File: src/rtl/alu_md.sv
// Iterative multiply/divide unit: radix-2 shift-add multiply and restoring divide on
// operand magnitudes, followed by one sign fix-up cycle, with fixed latency for every op.
module alu_md #(
  parameter int WIDTH = 32,
  parameter int CNT_W = $clog2(WIDTH) + 1
) (
  input  logic             clk,
  input  logic             reset,
  input  logic             in_valid,
  output logic             in_ready,
  input  logic [2:0]       md_op,
  input  logic [WIDTH-1:0] bus_a,
  input  logic [WIDTH-1:0] bus_b,
  input  logic             kill,
  output logic             out_valid,
  input  logic             out_ready,
  output logic [WIDTH-1:0] md_out,
  output logic             md_zero,
  output logic             busy,
  output logic [1:0]       dbg_state
);

  typedef enum logic [1:0] {IDLE = 2'd0, CALC = 2'd1, DONE = 2'd2} state_t;

  // Handshakes: a request transfers on an edge with in_valid && in_ready && !kill;
  // a result transfers on an edge with out_valid && out_ready && !kill.
  state_t state, state_nx;

  logic [CNT_W-1:0] cnt;
  logic [2:0]       op_q;
  logic [WIDTH:0]   hi;
  logic [WIDTH-1:0] lo;
  logic [WIDTH-1:0] m;
  logic             neg_q;
  logic [WIDTH-1:0] res;

  logic accept;
  logic last;
  assign accept = in_valid && (state == IDLE) && !kill;
  assign last   = (cnt == CNT_W'(WIDTH));

  always_comb begin
    state_nx = state;
    case (state)
      IDLE:    if (accept) state_nx = CALC;
      CALC:    if (last) state_nx = DONE;
      DONE:    if (out_ready) state_nx = IDLE;
      default: state_nx = IDLE;
    endcase
    if (kill) state_nx = IDLE;
  end

  always_ff @(posedge clk) begin
    if (reset) state <= IDLE;
    else       state <= state_nx;
  end

  // Operand preparation: magnitudes plus the sign the final result must carry.
  logic             a_sgn, b_sgn, a_neg, b_neg, b_zero, neg_in;
  logic [WIDTH-1:0] a_mag, b_mag;

  always_comb begin
    a_sgn  = (md_op == 3'd1) || (md_op == 3'd2) || (md_op == 3'd4) || (md_op == 3'd6);
    b_sgn  = (md_op == 3'd1) || (md_op == 3'd4) || (md_op == 3'd6);
    a_neg  = a_sgn && bus_a[WIDTH-1];
    b_neg  = b_sgn && bus_b[WIDTH-1];
    a_mag  = a_neg ? -bus_a : bus_a;
    b_mag  = b_neg ? -bus_b : bus_b;
    b_zero = (bus_b == '0);
    case (md_op)
      3'd1, 3'd2: neg_in = a_neg ^ b_neg;
      3'd4:       neg_in = (a_neg ^ b_neg) && !b_zero;  // x/0 stays all ones
      3'd6:       neg_in = a_neg;
      default:    neg_in = 1'b0;
    endcase
  end

  // One radix-2 step. Multiply: hi:lo is the product, lo shifts the multiplier out.
  // Divide: hi is the partial remainder, lo shifts dividend out and quotient in.
  logic [WIDTH:0]   sum, shifted, trial;
  logic [WIDTH:0]   hi_nx;
  logic [WIDTH-1:0] lo_nx;

  always_comb begin
    sum     = {1'b0, hi[WIDTH-1:0]} + {1'b0, (lo[0] ? m : '0)};
    shifted = {hi[WIDTH-1:0], lo[WIDTH-1]};
    trial   = shifted - {1'b0, m};
    if (!op_q[2]) begin
      hi_nx = {1'b0, sum[WIDTH:1]};
      lo_nx = {sum[0], lo[WIDTH-1:1]};
    end else if (!trial[WIDTH]) begin
      hi_nx = trial;
      lo_nx = {lo[WIDTH-2:0], 1'b1};
    end else begin
      hi_nx = shifted;
      lo_nx = {lo[WIDTH-2:0], 1'b0};
    end
  end

  logic [2*WIDTH-1:0] prod, prod_s;
  logic [WIDTH-1:0]   q_s, r_s, fix;

  always_comb begin
    prod   = {hi[WIDTH-1:0], lo};
    prod_s = neg_q ? -prod : prod;
    q_s    = neg_q ? -lo : lo;
    r_s    = neg_q ? -hi[WIDTH-1:0] : hi[WIDTH-1:0];
    case (op_q)
      3'd0:             fix = lo;
      3'd1, 3'd2, 3'd3: fix = prod_s[2*WIDTH-1:WIDTH];
      3'd4, 3'd5:       fix = q_s;
      default:          fix = r_s;
    endcase
  end

  always_ff @(posedge clk) begin
    if (reset) begin
      cnt   <= '0;
      op_q  <= '0;
      hi    <= '0;
      lo    <= '0;
      m     <= '0;
      neg_q <= 1'b0;
      res   <= '0;
    end else if (kill) begin
      cnt <= '0;
    end else if (accept) begin
      cnt   <= '0;
      op_q  <= md_op;
      neg_q <= neg_in;
      hi    <= '0;
      m     <= md_op[2] ? b_mag : a_mag;
      lo    <= md_op[2] ? a_mag : b_mag;
    end else if (state == CALC) begin
      if (last) begin
        res <= fix;
      end else begin
        hi  <= hi_nx;
        lo  <= lo_nx;
        cnt <= cnt + CNT_W'(1);
      end
    end
  end

  assign in_ready  = (state == IDLE);
  assign busy      = (state != IDLE);
  assign out_valid = (state == DONE);
  assign md_out    = out_valid ? res : '0;
  assign md_zero   = (md_out == '0);
  assign dbg_state = state;

endmodule

File: config.mk
export PLATFORM = ihp-sg13g2
export DESIGN_NAME = alu_md
export DESIGN_NICKNAME = d
export VERILOG_FILES = /design/src/rtl/alu_md.sv
export SDC_FILE = /design/constraint.sdc
export NUM_CORES = 1
export LEC_CHECK = 0
export BUFFER_PORTS_ARGS = -buffer_cell sg13g2_buf_2
export CELL_PAD_IN_SITES_DETAIL_PLACEMENT = 0
export CELL_PAD_IN_SITES_GLOBAL_PLACEMENT = 1
export CORE_ASPECT_RATIO = 0.8
export CORE_MARGIN = 22
export CORE_UTILIZATION = 48
export DETAILED_ROUTE_END_ITERATION = 7
export PLACE_DENSITY = 0.84
export SYNTH_ARGS = -nofsm -noshare
export SYNTH_HDL_FRONTEND = slang
export SYNTH_SLANG_ARGS = --single-unit
File: constraint.sdc
create_clock -name clk -period 3.6 [get_ports clk]
set_clock_uncertainty 0.15 [all_clocks]
set_input_delay 0.54 -clock clk [delete_from_list [all_inputs] [get_ports clk]]
set_output_delay 0.54 -clock clk [all_outputs]
set_load 0.03 [all_outputs]
==> flow_summary.json, run 1 <==
{
  "preCtsSetupSlack_ns": 0.126,
  "cts_buffers": 49,
  "totalWireLength_um": 73900,
  "ys_ff_latch": 140,
  "n_antenna_cell": 0,
  "n_fill_cell": 3600,
  "crit_arrival_ns": 3.40,
  "seq_area_frac_synth_pct": 24.3,
  "outcome": "complete, but fails checks",
  "hold_depth": 2,
  "grt.total_usage_pct": 11.5,
  "crit_fanout": 8,
  "synth_comb_area_leader": "simple AND/OR/NAND/NOR gates",
  "clockBufferDepth": 3,
  "syn_area_mm2": 0.0283,
  "num_vias": 16700,
  "synth_simple_gate_area_share_pct": 29.6,
  "crit_path_end_kind": "flop",
  "htreeDepth": 5,
  "antenna_left": 0,
  "violations": "fanout limit",
  "n_tap_cell": 0,
  "synth_xor_area_share_pct": 10.6,
  "period_needed_ns": 3.31,
  "yosysMostFrequentCell": "nor2_1",
  "synth_mux_area_share_pct": 1.15,
  "drc": 0,
  "setup_viol": 0,
  "dieArea_mm2": 0.0824,
  "min_period_over_period_pct": 92.0,
  "critical_path_required_ns": 3.68,
  "drive_gt1_share_pct": 7.30,
  "rsz0062_at_grt": "false",
  "ir_worst_vdd_mv": 16.2,
  "fin_ws_ns": 0.287,
  "post-cts-setup-buffer-count": 0,
  "synthTopCellsByArea": "dfrbpq_1 (24%), a21oi_1 (9.1%), xnor2_1 (8.4%)",
  "insertion_delay_ns": 0.38,
  "die_x_um": 315,
  "drtIter0Drc": 920,
  "ff2ff_path_depth": 18,
  "overflow": 0,
  "setup_tns_ns": 0,
  "synth_common_cells": "nor2_1 (302), nand2_1 (286), a21oi_1 (285)",
  "placed_area_mm2": 0.0295,
  "leakagePower_uw": 1.81,
  "ys.flop_type": "dfrbpq_1",
  "crit_path_start_kind": "flop",
  "viasPerCell": 6.23,
  "row_count": 57,
  "yosys_warnings": 1,
  "path_class": "flop to flop",
  "final_net_count": 2735,
  "antenna_found_initial": 0,
  "power.density_mw_per_mm2": 161,
  "start_util_pct": 48.4,
  "wl_per_cell_um": 27.6,
  "grt_pass1_vias": 16400,
  "cts_hold_buf": 0,
  "ctsResizeCount": 0,
  "synth_compound_area_share_pct": 23.7,
  "drt_pass1_iterations": 5,
  "die_h_um": 261,
  "hpwl_um": 61200,
  "ioPinCount": 110,
  "maxCapViolations": 0,
  "slew_viol_final": 0,
  "worst_slew_pin_slew_ns": 0.621,
  "drv_fanout": 1,
  "coreArea_mm2": 0.0584,
  "syn_inst": 2422,
  "syn_area_per_cell_um2": 11.7,
  "yosysTopAreaCell": "dfrbpq_1",
  "cts_tree": "done",
  "io_buffers": 109,
  "max_freq_ghz": 0.302,
  "grt_start_max_net_pins": 17,
  "gp_congestion": 0.562,
  "fin_hold_ws_ns": 0.155,
  "slew-limit-headroom_pct": 75.2,
  "root_buffer": "buf_8",
  "yosys.cell_types.count": 38,
  "clk_pin_slew_ns": 0.03,
  "grt_pass1_wl_um": 111000,
  "synth_top_cell_area_share_pct": 24.3,
  "clock_sinks": 140,
  "fin_area_mm2": 0.0311,
  "worstHoldPathType": "flop to flop",
  "area_delta_synth_final_pct": 10.0,
  "final-hold-violation-count": 0
}
-- through the flow --
stage	utilization (%)	total power [uW]	cells
finish	53.3	5010	2673
global route	53.3	5190	2673
CTS	53.2	5010	2668
detailed placement	50.5	3060	2607
global placement	50.5	3050	2607
floorplan	-	2850	2561
-- cells by family after synthesis --
| kind of cell | Yosys count |
|---|---|
| buffers and inverters | 383 |
| AND/OR/NAND/NOR | 994 |
| AO/OA/AOI/OAI | 679 |
| XOR/XNOR | 207 |
| multiplexers | 18 |
| other | 1 |
| flip-flops | 140 |
-- worst max-delay path: stages (launching register included) --
cell	delay, ns
dfrbpq_1	0.31
buf_2	0.16
nand2_1	0.07
xnor2_1	0.13
nor4_1	0.25
a21o_1	0.23
a221oi_1	0.09
buf_1	0.12
o21ai_1	0.17
a22oi_1	0.17
a221oi_1	0.21
nor3_2	0.10
a21oi_1	0.18
o21ai_1	0.11
and4_1	0.16
mux2_1	0.16
nand4_1	0.14
xnor2_1	0.13
a221oi_1	0.13
-- flip-flops by register name (all words and copies together), names as in the netlist --
register	cells
lo	32
op_q	3
dbg_state	2
hi	32
neg_q	1
m	32
res	32
cnt	6
-- path summary, 6_finish.rpt --
path,startpoint,slack [ns],endpoint
worst max-delay path,lo[0]$_SDFFE_PP0P_,0.29,hi[30]$_SDFFE_PP0P_
worst min register to register,m[25]$_SDFFE_PP0P_,0.16,m[25]$_SDFFE_PP0P_
worst max register to register,lo[0]$_SDFFE_PP0P_,0.29,hi[30]$_SDFFE_PP0P_
worst min-delay path,m[25]$_SDFFE_PP0P_,0.16,m[25]$_SDFFE_PP0P_
-- cells in the final DEF (no fill, tap or decap), types with 12 or more instances in the layout --
cell type	n
nor2_1	302
nand2_1	286
a21oi_1	285
o21ai_1	247
buf_1	240
xnor2_1	163
dfrbpq_1	140
tiehi	140
buf_2	117
inv_1	85
and2_1	77
nand2b_1	58
a22oi_1	53
a221oi_1	52
nand3_1	49
nor3_1	47
xor2_1	44
or2_1	42
a21o_1	37
buf_8	35
nor2b_1	26
nand4_1	21
nor4_1	18
mux2_1	18
and3_1	16
buf_16	16
or4_1	12
-- area by class of cell --
| type | count | area, um2 | share of cell area, % |
|---|---|---|---|
| flip-flops and latches | 140 | 6860 | 22.0 |
| clock inverters | 12 | 65.3 | 0.210 |
| tie cells | 140 | 1020 | 3.27 |
| inverters | 74 | 405 | 1.30 |
| clock buffers | 49 | 1500 | 4.83 |
| repair buffers | 360 | 2860 | 9.21 |
| multi-input cells | 1898 | 18400 | 59.1 |
-- report_power, final --
group	total (uW)	internal, uW	switching, uW
combinational	836	312	524
sequential	2230	2170	62.0
clock	1950	1330	617
-- routing by layer --
| metal | up-vias | routed length, um | GRT usage (%) |
|---|---|---|---|
| Metal1 | 8546 | - | - |
| Metal2 | 7584 | 33200 | 24.7 |
| Metal3 | 527 | 37200 | 21.0 |
| Metal4 | 8 | 3460 | 0.435 |
| Metal5 | - | 108 | 0.0459 |
(Power assumes the default switching activity.)
==> run 2, diff against run 1 <==
--- a/config.mk
+++ b/config.mk
@@ -13,6 +13,7 @@
 export CORE_UTILIZATION = 48
 export DETAILED_ROUTE_END_ITERATION = 7
 export PLACE_DENSITY = 0.84
+export RECOVER_POWER = 50
 export SYNTH_ARGS = -nofsm -noshare
 export SYNTH_HDL_FRONTEND = slang
 export SYNTH_SLANG_ARGS = --single-unit
==> flow_summary.json, run 2 (synthesized netlist as in run 1, its figures left out) <==
{
  "outcome": "complete, but fails checks",
  "violations": "fanout limit",
  "clock_sinks": 140,
  "n_tap_cell": 0,
  "layout_common_cells": "nor2_1 (302), nand2_1 (286), a21oi_1 (285)",
  "gp_congestion": 0.562,
  "dr_wl_metal3_um": 37100,
  "hp-start": "m[25]$_SDFFE_PP0P_",
  "start_util_pct": 48.4,
  "worstHoldPathType": "flop to flop",
  "rsz0062_at_grt": "false",
  "final_cells": 2673,
  "area_delta_synth_final_pct": 9.73,
  "period_needed_ns": 3.31,
  "wl_per_cell_um": 27.6,
  "ff2ff_path_depth": 19,
  "row_count": 57,
  "drtIter0Drc": 847,
  "clk_pin_slew_ns": 0.03,
  "grt_start_max_net_pins": 17,
  "power_switching_uw": 1210,
  "setup_viol": 0,
  "grt.total_usage_pct": 11.5,
  "drv_fanout": 1,
  "cts_buffers": 49,
  "power_frac_comb_pct": 16.6,
  "ctsResizeCount": 0,
  "antenna_found_initial": 0,
  "crit_arrival_ns": 3.41,
  "io_buffers": 109,
  "wl_metal2_um": 33300,
  "grt_pass1_vias": 16400,
  "slew-limit-headroom_pct": 76.9,
  "worst_slew_pin_slew_ns": 0.579,
  "routed.top_layer": "Metal5",
  "slew_viol_final": 0,
  "wl_metal4_um": 3380,
  "n_fill_cell": 3609,
  "drive_gt1_share_pct": 5.76,
  "viasPerCell": 6.25,
  "power.density_mw_per_mm2": 162,
  "hold_depth": 2,
  "die_x_um": 315,
  "pwr-share-seq_pct": 44.5,
  "ir_worst_vdd_mv": 16.3,
  "drc": 0,
  "path_class": "primary input to flop",
  "ioPinCount": 110,
  "root_buffer": "buf_8",
  "totalWireLength_um": 73800,
  "place_inst": 2607,
  "dieArea_mm2": 0.0824,
  "min_to": "m[25]$_SDFFE_PP0P_",
  "layout.cells.most_common": "nor2_1",
  "die_h_um": 261,
  "overflow": 0,
  "critical_path_required_ns": 3.70,
  "final_net_count": 2735,
  "rrSetupSlack_ns": 0.30,
  "crit_chain": "buf_1 > or4_1 > nor4_2 > nand3_1 > nor4_1 > nand4_1 > nor4_2 > nand2b_2 > nor4_1 > nor2b_1 > nor2b_2 > nand2_1 > o21ai_1 > nand2_1 > mux2_1 > nor2_2 > a21oi_1 > nor2_2",
  "hpwl_um": 61200,
  "crit_path_start_kind": "primary input",
  "cts_tree": "done",
  "critPathMaxStageDelay_ns": 0.37,
  "antenna_left": 0,
  "insertion_delay_ns": 0.38,
  "r2r_end": "hi[4]$_SDFFE_PP0P_",
  "intPower_uw": 3810,
  "num_vias": 16700,
  "final_util_pct": 53.1,
  "total_power_uw": 5020,
  "r2r-start": "m[0]$_SDFFE_PP0P_",
  "maxCapViolations": 0,
  "htreeDepth": 5,
  "leakagePower_uw": 1.81,
  "setup_tns_ns": 0,
  "coreArea_mm2": 0.0584,
  "grt_pass1_wl_um": 111000,
  "p_sw_share_pct": 24.0,
  "clockPowerShare_pct": 38.8,
  "crit_path_end_kind": "flop",
  "max_freq_ghz": 0.302,
  "crit_fanout": 5,
  "clockBufferDepth": 3,
  "drt_pass1_iterations": 5,
  "n_antenna_cell": 0,
  "worst_path_max_delay_cell": "nor4_1",
  "min_period_over_period_pct": 91.8,
  "final-hold-violation-count": 0
}
-- run 2: changes by cell type in the layout (fill, tap and decap cells not counted) --
| cell | delta |
|---|---|
| buf_2 | -40 |
| nor4_2 | -1 |
| nor4_1 | +1 |
| buf_1 | +40 |
-- run 2: how the worst max path moves through the flow --
stage	start	to	cells after the start
finish	bus_a[0]	m[31]$_SDFFE_PP0P_	18
global placement	bus_a[1]	lo[31]$_SDFFE_PP0P_	18
detailed placement	bus_a[0]	lo[31]$_SDFFE_PP0P_	18
CTS	m[3]$_SDFFE_PP0P_	hi[4]$_SDFFE_PP0P_	18
global route	lo[0]$_SDFFE_PP0P_	hi[30]$_SDFFE_PP0P_	19
floorplan	bus_b[0]	m[31]$_SDFFE_PP0P_	20
-- run 2: per-layer routing --
metal	vias up	GRT usage, %
Metal4	4	0.435
Metal1	8547	-
Metal3	509	21.0
Metal5	-	0.0459
Metal2	7641	24.7
-- run 2: power by group through the flow --
| stage | Sequential, uW | Clock (uW) | Combinational (uW) |
|---|---|---|---|
| floorplan | 2190 | 0 | 655 |
| global placement | 2250 | 0 | 798 |
| detailed placement | 2250 | 0 | 813 |
| CTS | 2230 | 1960 | 816 |
| global route | 2240 | 2040 | 916 |
| finish | 2230 | 1950 | 835 |
-- run 2: cell type report --
cell class | count | area (um2) | share of cell area [%]
inverter | 74 | 405 | 1.30
timing repair buffer | 360 | 2790 | 9.00
clock inverter | 12 | 65.3 | 0.210
multi-input combinational | 1898 | 18400 | 59.3
sequential | 140 | 6860 | 22.1
clock buffer | 49 | 1500 | 4.85
tie | 140 | 1020 | 3.27
-- run 2: metrics by stage --
step / hold slack, ns / instance area (um2) / setup WS (ns)
global route: 0.171 / 31000 / 0.0102
detailed placement: 0.148 / 29500 / 0.126
global placement: 0.135 / 29500 / 0.188
finish: 0.156 / 31000 / 0.294
CTS: 0.156 / 31100 / 0.103
floorplan: 0.133 / 29300 / 0.564
-- run 2: repair_timing --
action,CTS,global route
hold buffers,0,0
setup buffers,0,5
endpoints found under the setup margin,0,30
-- run 2: critical path, delay by kind of cell --
kind                   cells  cell delay, ns
AOI/OAI and AO/OA          2            0.13
buffers and inverters      1            0.09
muxes                      1            0.13
and+or+nand+nor           14            2.51
==> run 3, diff against run 2 <==
--- a/config.mk
+++ b/config.mk
@@ -6,7 +6,7 @@
 export NUM_CORES = 1
 export LEC_CHECK = 0
 export BUFFER_PORTS_ARGS = -buffer_cell sg13g2_buf_2
-export CELL_PAD_IN_SITES_DETAIL_PLACEMENT = 0
+export CELL_PAD_IN_SITES_DETAIL_PLACEMENT = 1
 export CELL_PAD_IN_SITES_GLOBAL_PLACEMENT = 1
 export CORE_ASPECT_RATIO = 0.8
 export CORE_MARGIN = 22
==> flow_summary.json, run 3 (synthesized netlist as in run 1, its figures left out) <==
{
  "die_h_um": 261,
  "row_count": 57,
  "area_delta_synth_final_pct": 9.78,
  "path_class": "flop to flop",
  "io_buffers": 109,
  "grt_pass1_wl_um": 126000,
  "rsz0062_at_grt": "false",
  "start_util_pct": 48.4,
  "cts_hold_buf": 0,
  "fin_hold_ws_ns": 0.166,
  "setup_tns_ns": 0,
  "hpwl_um": 67300,
  "clock_sinks": 140,
  "clk_pin_slew_ns": 0.03,
  "drt_pass1_iterations": 5,
  "cts_buffers": 49,
  "wl_per_cell_um": 31.3,
  "antenna_left": 0,
  "gp_congestion": 0.562,
  "crit_path_end_kind": "flop",
  "maxCapViolations": 0,
  "drc": 0,
  "max_freq_ghz": 0.295,
  "final_util_pct": 53.1,
  "num_vias": 17600,
  "totalWireLength_um": 83700,
  "slew_viol_final": 0,
  "n_tap_cell": 0,
  "viasPerCell": 6.59,
  "drtIter0Drc": 1380,
  "root_buffer": "buf_8",
  "crit_arrival_ns": 3.51,
  "grt.total_usage_pct": 13.0,
  "insertion_delay_ns": 0.40,
  "htreeDepth": 5,
  "ir_worst_vdd_mv": 4.40,
  "n_antenna_cell": 0,
  "crit_fanout": 5,
  "worstHoldPathType": "flop to flop",
  "crit_path_start_kind": "flop",
  "drv_fanout": 1,
  "final_net_count": 2737,
  "coreArea_mm2": 0.0584,
  "period_needed_ns": 3.39,
  "outcome": "complete, but fails checks",
  "min_period_over_period_pct": 94.3,
  "worst_slew_pin_slew_ns": 0.708,
  "die_x_um": 315,
  "drive_gt1_share_pct": 5.76,
  "cts_tree": "done",
  "dieArea_mm2": 0.0824,
  "antenna_found_initial": 0,
  "layout.cells.most_common": "nor2_1",
  "ioPinCount": 110,
  "layout_common_cells": "nor2_1 (302), nand2_1 (286), a21oi_1 (285)",
  "slew-limit-headroom_pct": 71.8,
  "power.density_mw_per_mm2": 163,
  "clockBufferDepth": 3,
  "ctsResizeCount": 0,
  "setup_viol": 0,
  "critical_path_required_ns": 3.72,
  "grt_start_max_net_pins": 17,
  "overflow": 0,
  "final-hold-violation-count": 0,
  "grt_pass1_vias": 17400,
  "leakagePower_uw": 1.54,
  "violations": "fanout limit"
}
run 3: routing by layer:
layer   up-vias  track usage [%]  wire (um)
Metal1     8565                -          -
Metal5        -                0        114
Metal4       21            0.698       4380
Metal2     8360             30.7      40300
Metal3      684             21.7      38900
run 3: where the power goes:
part	internal, uW	switching, uW
clock network	1330	632
registers	2170	65.1
logic	313	561
run 3: cell type report:
cell class,count,area [um2]
Fill cell,4506,27400
Inverter,74,405
Clock inverter,12,65.3
Clock buffer,49,1500
Tie cell,140,1020
Sequential cell,140,6860
Multi-Input combinational cell,1898,18400
Timing Repair Buffer,362,2810
run 3: path summary, 6_finish.rpt:
kind / endpoint / slack (ns) / cells past startpoint / from
max: res[31]$_SDFFE_PP0P_ / 0.21 / 18 / hi[0]$_SDFFE_PP0P_
min: res[22]$_SDFFE_PP0P_ / 0.17 / 2 / res[22]$_SDFFE_PP0P_
max reg2reg: res[31]$_SDFFE_PP0P_ / 0.21 / 18 / hi[0]$_SDFFE_PP0P_
min reg2reg: res[22]$_SDFFE_PP0P_ / 0.17 / 2 / res[22]$_SDFFE_PP0P_
run 3: worst max-delay path: stages (launching register included):
cell and delay (ns):
dfrbpq_1 0.21, buf_1 0.16, nor2_1 0.25, nand2b_1 0.15, nand2b_1 0.15, nand2b_1 0.16
nand2b_1 0.19, nand2b_1 0.18, nand2b_1 0.19, nand2b_1 0.14, nand2b_1 0.13, or4_1 0.23
or4_1 0.20, or2_1 0.13, o21ai_1 0.15, a21o_1 0.15, a21oi_1 0.07, nor4_1 0.22
nor2_1 0.08
run 3: stage by stage:
| stage | std cells | cell area, um2 | setup slack [ns] | total power [uW] |
|---|---|---|---|---|
| 4_1_cts | 2668 | 31100 | 0.0251 | 5040 |
| 3_5_place_dp | 2607 | 29500 | 0.00929 | 3090 |
| 5_1_grt | 2675 | 31000 | 0.00540 | 5230 |
| 3_3_place_gp | 2607 | 29500 | 0.188 | 3050 |
| 6_report | 2675 | 31000 | 0.207 | 5070 |
| 2_1_floorplan | 2561 | 29300 | 0.564 | 2850 |
run 3: repair_timing:
| item | in CTS | in global routing |
|---|---|---|
| endpoints found under the hold margin | 0 | 0 |
| setup endpoints to repair | 0 | 31 |
| setup buffers | 0 | 7 |
